## src/rtl/ahb3lite_pkg.sv

```systemverilog
// Shared AHB-Lite types and helpers for the single-master initiator.
// Command struct widths track the default AW/DW of ahb3lite_master.
package ahb3lite_pkg;

  localparam int unsigned AhbAw = 16;
  localparam int unsigned AhbDw = 32;

  typedef enum logic [1:0] {
    TransIdle   = 2'b00,
    TransBusy   = 2'b01,
    TransNonseq = 2'b10,
    TransSeq    = 2'b11
  } htrans_t;

  typedef enum logic [2:0] {
    SizeByte = 3'd0,
    SizeHalf = 3'd1,
    SizeWord = 3'd2
  } hsize_t;

  localparam logic [2:0] HburstSingle = 3'b000;

  typedef enum logic [1:0] {
    KindBus,
    KindLocalErr,
    KindAbort
  } slot_kind_t;

  typedef struct packed {
    logic             write;
    logic [AhbAw-1:0] addr;
    hsize_t           size;
    logic [AhbDw-1:0] wdata;
  } ahb_cmd_t;

  function automatic logic is_misaligned(input logic [2:0] size, input logic [1:0] addr_lo);
    return (size > 3'd2) || ((size == 3'd2) && (addr_lo != 2'b00)) ||
           ((size == 3'd1) && addr_lo[0]);
  endfunction

endpackage

```

## src/rtl/ahb3lite_master.sv

```systemverilog
// AHB-Lite single-transfer initiator: valid/ready commands in, pipelined NONSEQ transfers out,
// one in-order response per accepted command.
module ahb3lite_master
  import ahb3lite_pkg::*;
#(
  parameter int unsigned AW        = AhbAw,
  parameter int unsigned DW        = AhbDw,
  parameter logic [3:0]  HPROT_VAL = 4'b0011
) (
  input  logic          HCLK,
  input  logic          HRESETn,
  input  logic          cmd_valid,
  output logic          cmd_ready,
  input  logic          cmd_write,
  input  logic [AW-1:0] cmd_addr,
  input  logic [2:0]    cmd_size,
  input  logic [DW-1:0] cmd_wdata,
  output logic          rsp_valid,
  output logic [DW-1:0] rsp_rdata,
  output logic          rsp_err,
  output logic          rsp_abort,
  output logic          HSEL,
  output logic [AW-1:0] HADDR,
  output logic [1:0]    HTRANS,
  output logic          HWRITE,
  output logic [2:0]    HSIZE,
  output logic [2:0]    HBURST,
  output logic [3:0]    HPROT,
  output logic [DW-1:0] HWDATA,
  input  logic          HREADY,
  input  logic [DW-1:0] HRDATA,
  input  logic          HRESP
);

  // Address slot. r_a_cmd is only rewritten by BUS commands so the bus fields hold otherwise.
  logic       r_a_valid;
  slot_kind_t r_a_kind;
  ahb_cmd_t   r_a_cmd;

  // Data slot; its write data lives directly in the HWDATA register.
  logic          r_d_valid;
  slot_kind_t    r_d_kind;
  logic          r_d_write;
  logic [DW-1:0] r_hwdata;

  logic          r_rsp_valid;
  logic [DW-1:0] r_rsp_rdata;
  logic          r_rsp_err;
  logic          r_rsp_abort;

  logic       w_a_bus;
  logic       w_d_busy;
  logic       w_err_first;
  logic       w_accept;
  slot_kind_t w_new_kind;
  ahb_cmd_t   w_cmd;

  always_comb begin
    w_cmd.write = cmd_write;
    w_cmd.addr  = cmd_addr;
    w_cmd.size  = hsize_t'(cmd_size);
    w_cmd.wdata = cmd_wdata;
  end

  assign w_a_bus     = r_a_valid && (r_a_kind == KindBus);
  assign w_d_busy    = r_d_valid && (r_d_kind == KindBus);
  assign w_err_first = !HREADY && HRESP && w_d_busy;
  assign w_new_kind  = is_misaligned(cmd_size, cmd_addr[1:0]) ? KindLocalErr : KindBus;

  // Hold off during the second ERROR cycle so the queued transfer cannot slip past the abort.
  assign cmd_ready = !r_a_valid || (HREADY && !(HRESP && w_d_busy));
  assign w_accept  = cmd_valid && cmd_ready;

  always_ff @(posedge HCLK or negedge HRESETn) begin
    if (!HRESETn) begin
      r_a_valid <= 1'b0;
      r_a_kind  <= KindBus;
      r_a_cmd   <= '0;
      r_d_valid <= 1'b0;
      r_d_kind  <= KindBus;
      r_d_write <= 1'b0;
      r_hwdata  <= '0;
    end else begin
      if (HREADY) begin
        r_d_valid <= r_a_valid;
        r_d_kind  <= r_a_kind;
        r_d_write <= r_a_cmd.write;
        if (w_a_bus && r_a_cmd.write) begin
          r_hwdata <= r_a_cmd.wdata;
        end
      end
      if (w_accept) begin
        r_a_valid <= 1'b1;
        r_a_kind  <= w_new_kind;
        if (w_new_kind == KindBus) begin
          r_a_cmd <= w_cmd;
        end
      end else if (HREADY) begin
        r_a_valid <= 1'b0;
      end else if (w_err_first && w_a_bus) begin
        r_a_kind <= KindAbort;
      end
    end
  end

  always_ff @(posedge HCLK or negedge HRESETn) begin
    if (!HRESETn) begin
      r_rsp_valid <= 1'b0;
      r_rsp_rdata <= '0;
      r_rsp_err   <= 1'b0;
      r_rsp_abort <= 1'b0;
    end else if (HREADY && r_d_valid) begin
      r_rsp_valid <= 1'b1;
      r_rsp_err   <= (r_d_kind != KindBus) || HRESP;
      r_rsp_abort <= (r_d_kind == KindAbort);
      r_rsp_rdata <= ((r_d_kind == KindBus) && !r_d_write && !HRESP) ? HRDATA : '0;
    end else begin
      r_rsp_valid <= 1'b0;
      r_rsp_rdata <= '0;
      r_rsp_err   <= 1'b0;
      r_rsp_abort <= 1'b0;
    end
  end

  assign HSEL   = w_a_bus;
  assign HTRANS = w_a_bus ? TransNonseq : TransIdle;
  assign HADDR  = r_a_cmd.addr;
  assign HWRITE = r_a_cmd.write;
  assign HSIZE  = r_a_cmd.size;
  assign HBURST = HburstSingle;
  assign HPROT  = HPROT_VAL;
  assign HWDATA = r_hwdata;

  assign rsp_valid = r_rsp_valid;
  assign rsp_rdata = r_rsp_rdata;
  assign rsp_err   = r_rsp_err;
  assign rsp_abort = r_rsp_abort;

endmodule

```

## config.mk

```make
export PLATFORM = asap7
export DESIGN_NAME = ahb3lite_master
export DESIGN_NICKNAME = d
export VERILOG_FILES = /design/src/rtl/ahb3lite_pkg.sv /design/src/rtl/ahb3lite_master.sv
export SDC_FILE = /design/constraint.sdc
export NUM_CORES = 1
export LEC_CHECK = 0
export ABC_AREA = 1
export BUFFER_PORTS_ARGS = -buffer_cell BUFx4_ASAP7_75t_R
export CAP_MARGIN = 5
export CORE_UTILIZATION = 35
export CORNER = TC
export CTS_CLUSTER_SIZE = 25
export DETAILED_ROUTE_END_ITERATION = 10
export SKIP_CTS_REPAIR_TIMING = 1
export SLEW_MARGIN = 5
export SYNTH_ARGS = -nofsm -noshare
export SYNTH_HDL_FRONTEND = slang
export SYNTH_SLANG_ARGS = --single-unit
```

## constraint.sdc

```tcl
# times in ps, capacitances in fF
create_clock -name HCLK -period 600 [get_ports HCLK]
set_clock_uncertainty 15 [all_clocks]
set_input_delay 0 -clock HCLK [delete_from_list [all_inputs] [get_ports HCLK]]
set_output_delay 0 -clock HCLK [all_outputs]
set_load 1 [all_outputs]
```

# Word-level counts from Yosys, hierarchy flattened
# Cells that the tools add are included.
[totals]
reg_bits = 126
output_inout_bits = 98
elab_cells = 64
in_bits = 89
[op_classes]
magnitude_cmp = 1
muxes = 12
n_eq_ne = 4
reduce_logical = 33
[op_table]
columns = ["op", "count"]
rows = [
  ["2-to-1 mux 32 bit", 2],
  ["logical AND 1 bit", 14],
  ["2-to-1 mux 2 bit", 4],
  ["nonzero test 2 bit", 4],
  ["logical NOT 2 bit", 3],
  ["2-to-1 mux 1 bit", 6],
  ["AND reduction 2 bit", 3],
  ["logical NOT 1 bit", 5],
  ["logical OR 1 bit", 4],
  ["equality test 3 x 1 -> 1 bit, second input constant", 1],
  ["equality test 3 x 2 -> 1 bit, second input constant", 1],
  ["> comparator 3 x 2 -> 1 bit, second input constant", 1],
  ["equality test 2 bit, second input constant", 1],
  ["inequality test 2 x 1 -> 1 bit, second input constant", 1],
]

# Longest topological paths before layout
# Gate-level depths: netlist (run 1).
[logic_depth]
word_depth = 9
depth_mapped = 8
depth_no_buf = 6

# Worst setup path before layout (run 1)
# Ideal clock, no wire load.
[synth_path]
kind = "flip-flop to flip-flop"
startpoint = "register r_d_valid"
endpoint = "register r_a_cmd, in the netlist HWRITE"
t_arrival_ps = 221.2
period_less_slack_ps = 257.5
stages_incl_launch_ff = 9
slack_ps = 342.5
path_cell_list = "DFFASRHQNx1 > INVx1 > NAND2x1 > OAI21x1 > AOI21x1 > BUFx3 > BUFx6f > NAND3x1 > NAND2x2"
[synth_between]
elab_chain_cells = 7
[synth_rtl]
columns = ["element", "line", "source"]
rows = [
  ["start, declared", "ahb3lite_master.sv:41", "logic r_d_valid;"],
  ["start signal, assigned", "ahb3lite_master.sv:85", "r_d_valid <= r_a_valid;"],
  ["logical AND 1 bit", "ahb3lite_master.sv:66", "assign w_d_busy = r_d_valid && (r_d_kind == KindBus);"],
  ["logical AND 1 bit", "ahb3lite_master.sv:71", "assign cmd_ready = !r_a_valid || (HREADY && !(HRESP && w_d_busy));"],
  ["logical NOT 1 bit", "ahb3lite_master.sv:71", ""],
  ["logical AND 1 bit", "ahb3lite_master.sv:71", ""],
  ["logical OR 1 bit", "ahb3lite_master.sv:71", ""],
  ["logical AND 1 bit", "ahb3lite_master.sv:72", "assign w_accept = cmd_valid && cmd_ready;"],
  ["AND reduction 2 bit (no line)", "--", ""],
  ["end signal, assigned", "ahb3lite_master.sv:96", "r_a_cmd <= w_cmd;"],
  ["end, declared", "ahb3lite_master.sv:38", "ahb_cmd_t r_a_cmd;"],
]
# No other way between the ends.
# A chain may end at the register's enable or synchronous reset.

# Worst setup path in the final report (run 1)
[layout_path]
startpoint = "register r_d_valid"
endpoint = "register r_a_cmd, in the netlist HADDR[11]"
# Same word-level chain as after synthesis.

==> run summary, run 1 <==
status: complete, but fails checks
violated checks: hold timing
synthesized area: 93.36 µm²
CP peak stage delay: 87 ps
Core Area: 263.3 µm²
antenna-violating nets left: 0
PortBufs: 178
Initial Util: 35.45%
placed instance area: 115.1 µm²
standard-cell row count: 60
Worst Setup Path Type: reg -> reg
Leak: 99.77 nW
clk root buf: BUFx4
crit path max-delay cell type: AOI21x1
Switching Share: 32.89%
HPWL after detailed placement: 1.251 mm
via count: 6,628
sequential area share after synthesis: 51.16%
Ports: 187
fraction of layout cells with a size suffix above 1: 43.81%
Avg Synthesized Cell Area: 0.1548 µm²
vias in the first global route: 5,509
RSZ-0062 raised after global routing: false
CP startpoint kind: register
library cells used by synthesis: 27
gr ovfl total: 0
Peak VDD IR: 2.719 mV
ratio of final minimum period to clock period: 64.46%
routability cong.: 0.5280
TritonCTS Buffers: 17
clock latency on the worst-skew pair: 83 ps
#FFs+latches synth: 126
critical path cell sequence: INVx1 -> NAND2x1 -> OAI21x1 -> AOI21x1 -> BUFx6f -> NAND3x1 -> BUFx2 -> NAND2x2 -> BUFx2
DR iter-0 viols: 77
# setup viols final: 0
DRT Pass-1 Iters: 5
clock buffer depth: 2
Min Hold Slack: -70.95 ps
H-Tree Depth: 4
CP Data Required Time: 649 ps
clock share of power: 28.4%
fillers: 1,362
post-route cell area: 135.3 µm²
largest net degree at the start of global routing: 92
fin nets: 1,167
clk sinks: 126
n_diodes: 0
first-pass GRT wire length: 2.868 mm
YS warnings: 1
Peak Freq: 2.586 GHz
CTS tree: built
Synth Instances: 603
clk slew on worst S/H paths: 19 ps
MaxCap Viol Count: 0
Final Hold Fails: 162
NetSw: 0.0002934 W
CP Capture Type: register
final WL: 1.928 mm
Pwr per Cell Area: 6595 mW/mm²
Die Height: 18.33 µm
part of the power in registers: 35.8%
Slew headroom: 18.43%
area delta synth->final: 44.90%
Routed wire per std cell: 1.592 µm
global router's overall resource usage: 6.677%
CP max FO: 21
Least-Margin Pin Slew: 261.0 ps
Die X: 18.33 µm
Internal Pwr Total: 0.0005986 W
Die Area: 336.0 µm²
Final min period: 386.7 ps
Worst EP arrival: 436 ps
Combinational Power Share: 35.8%
Final Slew Violations: 0
DRC: 0
min-delay worst type: in -> async
vias per cell: 5.473
TNS Setup: 0 ps
most frequent CP cell: BUFx2
==> cell type report <==
| class | count | area [µm²] | area share, % |
|---|---|---|---|
| multi-input cells | 282 | 33.23 | 24.56 |
| tie cells | 134 | 5.861 | 4.333 |
| clock buffers | 18 | 3.572 | 2.641 |
| repair buffers | 388 | 33.74 | 24.94 |
| inverters | 129 | 5.861 | 4.333 |
| flip-flops and latches | 126 | 47.76 | 35.31 |
| well taps | 120 | 3.499 | 2.587 |
| clock inverters | 14 | 1.750 | 1.293 |
==> synth_stat cells <==
| library cell | number | share of area (%) |
|---|---|---|
| INVx2 | 1 | 0.062 |
| BUFx5 | 3 | 0.37 |
| AND2x2 | 1 | 0.094 |
| TIEHIx1 | 1 | 0.047 |
| BUFx8 | 1 | 0.19 |
| INVx1 | 126 | 5.9 |
| NOR2x1 | 39 | 3.7 |
| BUFx4f | 1 | 0.12 |
| BUFx12f | 2 | 0.56 |
| AO21x2 | 1 | 0.11 |
| NAND2x2 | 48 | 7.5 |
| BUFx2 | 38 | 3.0 |
| AND3x1 | 36 | 3.4 |
| OAI21x1 | 55 | 6.9 |
| OA21x2 | 1 | 0.11 |
| AOI21x1 | 4 | 0.50 |
| BUFx6f | 14 | 2.2 |
| TIELOx1 | 1 | 0.047 |
| AND2x4 | 2 | 0.31 |
| INVx8 | 2 | 0.31 |
| NAND3x1 | 51 | 8.8 |
| NAND2x1 | 6 | 0.56 |
| AO21x1 | 36 | 3.4 |
| BUFx3 | 5 | 0.47 |
| NOR2x2 | 1 | 0.16 |
| AND3x4 | 1 | 0.22 |
| DFFASRHQNx1 | 126 | 51 |
==> worst max-delay path: cells and delay by family (launching register included) <==
family                 cells  cell delay [ps]
buffers and inverters      4              120
AO/OA/AOI/OAI              2              103
flip-flops                 1               77
AND/OR/NAND/NOR            3               42
==> cell usage in the layout (no fill, tap or decap) <==
cell type	Yosys	layout
AND2x2	1	1
AND2x4	2	2
AND3x1	36	36
AND3x4	1	1
AO21x1	36	36
AO21x2	1	1
AOI21x1	4	4
BUFx10	0	17
BUFx2	38	204
BUFx3	5	3
BUFx4	0	179
BUFx6f	14	3
CKINVDCx5p33	0	1
CKINVDCx6p67	0	1
DFFASRHQNx1	126	126
INVx1	126	126
INVx2	1	1
INVx3	0	5
INVx4	0	1
INVx5	0	5
INVx6	0	1
INVx8	2	2
NAND2x1	6	6
NAND2x2	48	48
NAND3x1	51	51
NOR2x1	39	39
NOR2x2	1	1
OA21x2	1	1
OAI21x1	55	55
TIEHIx1	1	128
TIELOx1	1	6
==> final timing paths <==
path | slack (ps) | depth (start not counted) | from | end
setup reg to reg | 213 | 9 | r_d_valid | HADDR[11]
min in group HCLK | -66 | 3 | cmd_wdata[26] | r_a_cmd[26]
max in group asynchronous | 446 | 2 | HRESETn | r_a_valid
hold / removal | -71 | 1 | HRESETn | rsp_rdata[4]
hold reg to reg | 44 | 1 | HSIZE[2] | HSIZE[2]
setup / recovery | 213 | 9 | r_d_valid | HADDR[11]
==> cell families after synthesis <==
group                  share of synthesized area (%)
flip-flops                                     51.16
AND/OR/NAND/NOR                                24.63
buffers and inverters                          13.15
AO/OA/AOI/OAI                                  10.96
other                                        0.09371
==> power groups by stage <==
stage,clock network (W),logic [W],registers (W)
final,0.000253,0.000320,0.000319
after global routing,0.000267,0.000339,0.000323
after CTS,0.000257,0.000295,0.000320
after detailed placement,0,0.000294,0.000324
after global placement,0,0.000293,0.000324
after floorplan,0,0.000198,0.000320
==> flip-flops by register name, indices dropped and copies added, names as in the netlist <==
signal / cells
r_d_valid: 1
HSIZE: 3
HWRITE: 1
rsp_rdata: 32
rsp_valid: 1
HWDATA: 32
HADDR: 16
r_a_kind: 2
r_a_cmd: 32
r_d_kind: 2
rsp_err: 1
rsp_abort: 1
r_a_valid: 1
r_d_write: 1
==> metal layers <==
metal	wire, µm	up-vias	global-route usage [%]
M6	0	0	0
M3	954	316	12.46
M4	144	139	2.803
M1	-	2626	-
M2	695	3547	14.14
M7	0	-	0
M5	134	0	3.785
==> stage by stage <==
stage	hold WS, ps	utilization, %	instances	setup WS [ps]	power [W]
floorplan	-36.16	-	735	342.5	0.0005184
finish	-70.95	51.37	1211	213.3	0.0008921
global route	-70.72	51.37	1211	199.4	0.0009284
detailed placement	12.55	43.70	975	241.9	0.0006185
CTS	-79.72	45.73	1007	240.3	0.0008724
global placement	12.31	43.70	975	244.6	0.0006168
No activity file was read; power rests on OpenSTA's default activity.
==> run 2: changes to the inputs <==
- clock period: 600 -> 364 ps (I/O delays scaled with it)
==> run 2 against run 1 <==
The run still ends with hold timing unresolved. First-iteration DRC count increased by 58%. Final cell count increased by 0.74%. Combinational power increased by 66%. Clock power increased by 65%. Via count increased by 0.71%. Wire length increased by 3.1%. Worst setup slack got worse by 180 ps. Critical path depth unchanged. Clock-buffer cell count unchanged. Register-to-register slack got worse by 180 ps. Largest cell class unchanged. Largest power group unchanged. Highest routed layer unchanged.
==> run summary, run 2 (synthesis gave the netlist of run 1 again) <==
status: complete, but fails checks
violated checks: hold timing
first-pass GRT wire length: 2.895 mm
crit path max-delay cell type: DFFASRHQNx1
CP Capture Type: register
CP max FO: 40
Reg2Reg Depth: 9
via count: 6,675
commonest non-fill, non-tap cells in the layout: 204 x BUFx2, 179 x BUFx4, 128 x TIEHIx1
Util after Layout: 51.69%
Ports: 187
gr ovfl total: 0
CP bufs+invs: 4
Peak Freq: 3.050 GHz
vias in the first global route: 5,574
part of the power in registers: 35.7%
setup ws final: 36.15 ps
TritonCTS Buffers: 17
Combinational Power Share: 36.0%
Slew headroom: 51.77%
DP Worst Slack: 69.46 ps
DRC: 0
worst hold path cell count: 3
DRT Pass-1 Iters: 5
final WL: 1.987 mm
clk root buf: BUFx4
Least-Margin Pin Slew: 154.3 ps
# setup viols final: 0
Die Height: 18.33 µm
TNS Setup: 0 ps
Final Hold Fails: 73
n_diodes: 0
CP delay by family, top: buffers and inverters
H-Tree Depth: 4
HPWL after detailed placement: 1.284 mm
vias per cell: 5.471
Peak VDD IR: 4.467 mV
min-delay worst type: in -> reg
Internal Pwr Total: 0.0009873 W
MaxCap Viol Count: 0
fin nets: 1,176
Routed wire per std cell: 1.629 µm
RSZ-0062 raised after global routing: false
clock buffer depth: 2
Die Area: 336.0 µm²
CP Data Required Time: 413 ps
Die X: 18.33 µm
area delta synth->final: 45.81%
Switching Share: 33.05%
Final Slew Violations: 0
antenna-violating nets left: 0
clock latency on the worst-skew pair: 83 ps
Worst Setup Path Type: reg -> reg
ratio of final minimum period to clock period: 90.07%
standard-cell row count: 60
most frequent CP cell: BUFx2
largest net degree at the start of global routing: 70
CTS tree: built
most common cell after layout, fill and taps aside: BUFx2
Final min period: 327.8 ps
Pwr per Cell Area: 10,840 mW/mm²
Min Hold Slack: -67.43 ps
clock share of power: 28.3%
critical path cell sequence: INVx1 -> NAND2x1 -> OAI21x1 -> AOI21x1 -> BUFx6f -> NAND3x1 -> BUFx2 -> NAND2x2 -> BUFx2
Core Area: 263.3 µm²
WP depth: 9
Leak: 101.6 nW
PortBufs: 178
DR iter-0 viols: 122
CP peak stage delay: 77 ps
clk slew on worst S/H paths: 16 ps
Initial Util: 35.45%
CP startpoint kind: register
routability cong.: 0.5440
NetSw: 0.0004874 W
clk sinks: 126
Worst EP arrival: 377 ps
fraction of layout cells with a size suffix above 1: 44.27%
global router's overall resource usage: 6.754%
-- run 2: cell count changes in the layout (fill, tap and decap cells not counted), sizes merged --
cell	previous run	this run
CKINVDC	2	1
INV	141	142
BUF	406	415
-- run 2: worst reg2reg max path, delay by kind of cell, from the launching register on --
kind,cells,stage delay (ps)
flops,1,77
buf+inv,4,116
compound gates,2,37
simple gates,3,64
-- run 2: layer usage --
layer / global-route usage, % / vias to the layer above / wire length, µm
M1: - / 2644 / -
M2: 14.65 / 3567 / 706
M3: 12.66 / 337 / 998
M4: 2.872 / 127 / 163
M5: 3.335 / 0 / 119
M6: 0 / 0 / 0
M7: 0 / - / 0
-- run 2: worst paths after layout --
check	startpoint	endpoint	slack, ps
hold / removal	cmd_wdata[26]	r_a_cmd[26]	-67
max in group asynchronous	HRESETn	r_a_cmd[31]	261
hold reg to reg	HSIZE[2]	HSIZE[2]	44
setup / recovery	r_d_valid	HADDR[9]	36
setup reg to reg	r_d_valid	HADDR[9]	36
min in group asynchronous	HRESETn	HWDATA[12]	3
-- run 2: metrics by stage --
stage	total power (W)	cells	cell area (µm²)
6_report	0.001475	1220	136.1
5_1_grt	0.001531	1220	136.1
4_1_cts	0.001440	1015	121.1
3_5_place_dp	0.001023	983	116.0
3_3_place_gp	0.001020	983	116.0
2_1_floorplan	0.0008545	735	99.13
-- run 2: power groups by stage --
stage | sequential (W) | clock, W | combinational, W
finish | 0.000527 | 0.000418 | 0.000530
CTS | 0.000528 | 0.000423 | 0.000489
global placement | 0.000534 | 0 | 0.000486
floorplan | 0.000528 | 0 | 0.000326
detailed placement | 0.000535 | 0 | 0.000488
global route | 0.000533 | 0.000437 | 0.000561
-- run 2: area by class of cell --
type	count	area, µm²
Clock buffer	18	3.543
Tie cell	134	5.861
Fill cell	1375	127.2
Tap cell	120	3.499
Sequential cell	126	47.76
Clock inverter	14	1.575
Timing Repair Buffer	397	34.79
Multi-Input combinational cell	282	33.23
Inverter	129	5.861
==> run 3: changes to the inputs <==
--- a/config.mk
+++ b/config.mk
@@ -8,5 +8,4 @@
 export ABC_AREA = 1
 export BUFFER_PORTS_ARGS = -buffer_cell BUFx4_ASAP7_75t_R
-export CAP_MARGIN = 5
 export CORE_UTILIZATION = 35
 export CORNER = TC
==> constraint.sdc (replaced) <==
# times in ps, capacitances in fF
create_clock -name HCLK -period 364 [get_ports HCLK]
set_clock_uncertainty 15 [all_clocks]
set_input_delay 18.2 -clock HCLK [delete_from_list [all_inputs] [get_ports HCLK]]
set_output_delay 18.2 -clock HCLK [all_outputs]
set_load 1 [all_outputs]
==> run 3 against run 2 <==
The flow still finishes with violations (hold timing). Critical endpoint is now HADDR[10]. Sequential share of layout area barely moved. Via count shrank 0.97%. Sequential power is essentially flat. First-iteration DRC count is 37% lower. Combinational power about the same. Clock-buffer cell count is 1 higher. Sequential cell count unchanged. Clock power grew 2%. Worst setup slack improved by 3.9 ps. Register-to-register slack better by 4 ps.
==> run summary, run 3 (synthesis gave the netlist of run 1 again) <==
status: complete, but fails checks
violated checks: hold timing
Least-Margin Pin Slew: 135.8 ps
fin nets: 1,174
area delta synth->final: 45.79%
NetSw: 0.0004840 W
FF-to-FF Start: r_d_valid
Ports: 187
first-pass GRT wire length: 2.878 mm
ratio of final minimum period to clock period: 88.99%
standard-cell row count: 60
MaxCap Viol Count: 0
clock share of power: 28.9%
H-Tree Depth: 4
Final min period: 323.9 ps
Reg2Reg Depth: 9
clk slew on worst S/H paths: 16 ps
# setup viols final: 0
clk sinks: 126
Internal Pwr Total: 0.0009987 W
antenna-violating nets left: 0
Pwr per Cell Area: 10,890 mW/mm²
PortBufs: 178
most common cell after layout, fill and taps aside: BUFx2
Slew headroom: 57.57%
global router's overall resource usage: 6.695%
Peak VDD IR: 3.969 mV
Routed wire per std cell: 1.592 µm
Core Area: 263.3 µm²
vias per cell: 5.427
Peak Freq: 3.087 GHz
TNS Setup: 0 ps
Final Slew Violations: 0
Combinational Power Share: 35.7%
vias in the first global route: 5,548
CP Data Required Time: 413 ps
fraction of layout cells with a size suffix above 1: 44.17%
RSZ-0062 raised after global routing: false
hold wc startpoint: cmd_wdata[17]
worst hold path cell count: 3
CP startpoint kind: register
setup ws final: 40.09 ps
Min Hold Slack: -47.24 ps
DRT Pass-1 Iters: 4
crit path max-delay cell type: DFFASRHQNx1
Worst Setup Path Type: reg -> reg
GR Layer Usage M2: 14.75%
n_diodes: 0
critical path cell sequence: INVx1 -> NAND2x1 -> OAI21x1 -> AOI21x1 -> BUFx6f -> NAND3x1 -> BUFx2 -> NAND2x2 -> BUFx2
CTS tree: built
WL M4: 158 µm
CP peak stage delay: 77 ps
largest net degree at the start of global routing: 63
CP startpoint: r_d_valid
via count: 6,610
Leak: 101.7 nW
GR peak layer: M2
clock latency on the worst-skew pair: 83 ps
routability cong.: 0.5468
commonest non-fill, non-tap cells in the layout: 203 x BUFx2, 179 x BUFx4, 128 x TIEHIx1
Die Area: 336.0 µm²
Worst EP arrival: 372 ps
Die X: 18.33 µm
DR iter-0 viols: 77
gr ovfl total: 0
Initial Util: 35.45%
most frequent CP cell: BUFx2
CP Capture Type: register
Switching Share: 32.64%
final WL: 1.939 mm
Die Height: 18.33 µm
DP Worst Slack: 66.83 ps
min-delay worst type: in -> reg
TritonCTS Buffers: 17
DR WL M3: 970 µm
clock buffer depth: 2
Final Hold Fails: 65
grt M4 use: 2.814%
part of the power in registers: 35.4%
GRT M3 Usage: 12.21%
CP max FO: 40
Routed M2 length: 684 µm
clk root buf: BUFx4
DRC: 0
HPWL after detailed placement: 1.259 mm
[run 3: metrics by stage]
| stage | utilization [%] | cells | power [W] | area (µm²) | hold WS, ps |
|---|---|---|---|---|---|
| 2_1_floorplan | - | 735 | 0.0008545 | 99.13 | -17.96 |
| 3_3_place_gp | 44.00 | 982 | 0.001019 | 115.9 | 30.46 |
| 3_5_place_dp | 44.00 | 982 | 0.001021 | 115.9 | 30.70 |
| 4_1_cts | 46.00 | 1014 | 0.001451 | 121.1 | -60.20 |
| 5_1_grt | 51.69 | 1218 | 0.001541 | 136.1 | -51.75 |
| 6_report | 51.69 | 1218 | 0.001483 | 136.1 | -47.24 |
[run 3: path summary, 6_finish.rpt]
path	to	slack, ps
max	HADDR[10]	40
min	r_a_cmd[17]	-47
max reg2reg	HADDR[10]	40
min reg2reg	HSIZE[2]	45
max in group asynchronous	r_a_cmd[31]	249
min in group asynchronous	r_a_cmd[14]	22
[run 3: layer usage]
metal  vias to the layer above  share of wire (%)
M4                         133                8.1
M5                           0                6.5
M2                        3526                 35
M7                           -                  0
M3                         311                 50
M6                           0                  0
M1                        2640                  -
[run 3: power groups by stage]
stage	clock [W]	sequential [W]	combinational [W]
finish	0.000428	0.000526	0.000529
global route	0.000448	0.000533	0.000561
CTS	0.000436	0.000527	0.000488
detailed placement	0	0.000534	0.000487
global placement	0	0.000533	0.000485
floorplan	0	0.000528	0.000326
[run 3: critical path: cells and delay by family (launching register included)]
kind	cells	cell delay, ps
simple gates	3	45
buf+inv	4	109
flops	1	77
compound gates	2	36
[run 3: area by class of cell]
class | instances | area [µm²]
inverter | 129 | 5.861
fill | 1325 | 127.2
multi-input combinational | 282 | 33.23
clock buffer | 19 | 3.776
tie | 134 | 5.861
timing repair buffer | 395 | 34.63
sequential | 126 | 47.76
clock inverter | 13 | 1.487
tap | 120 | 3.499
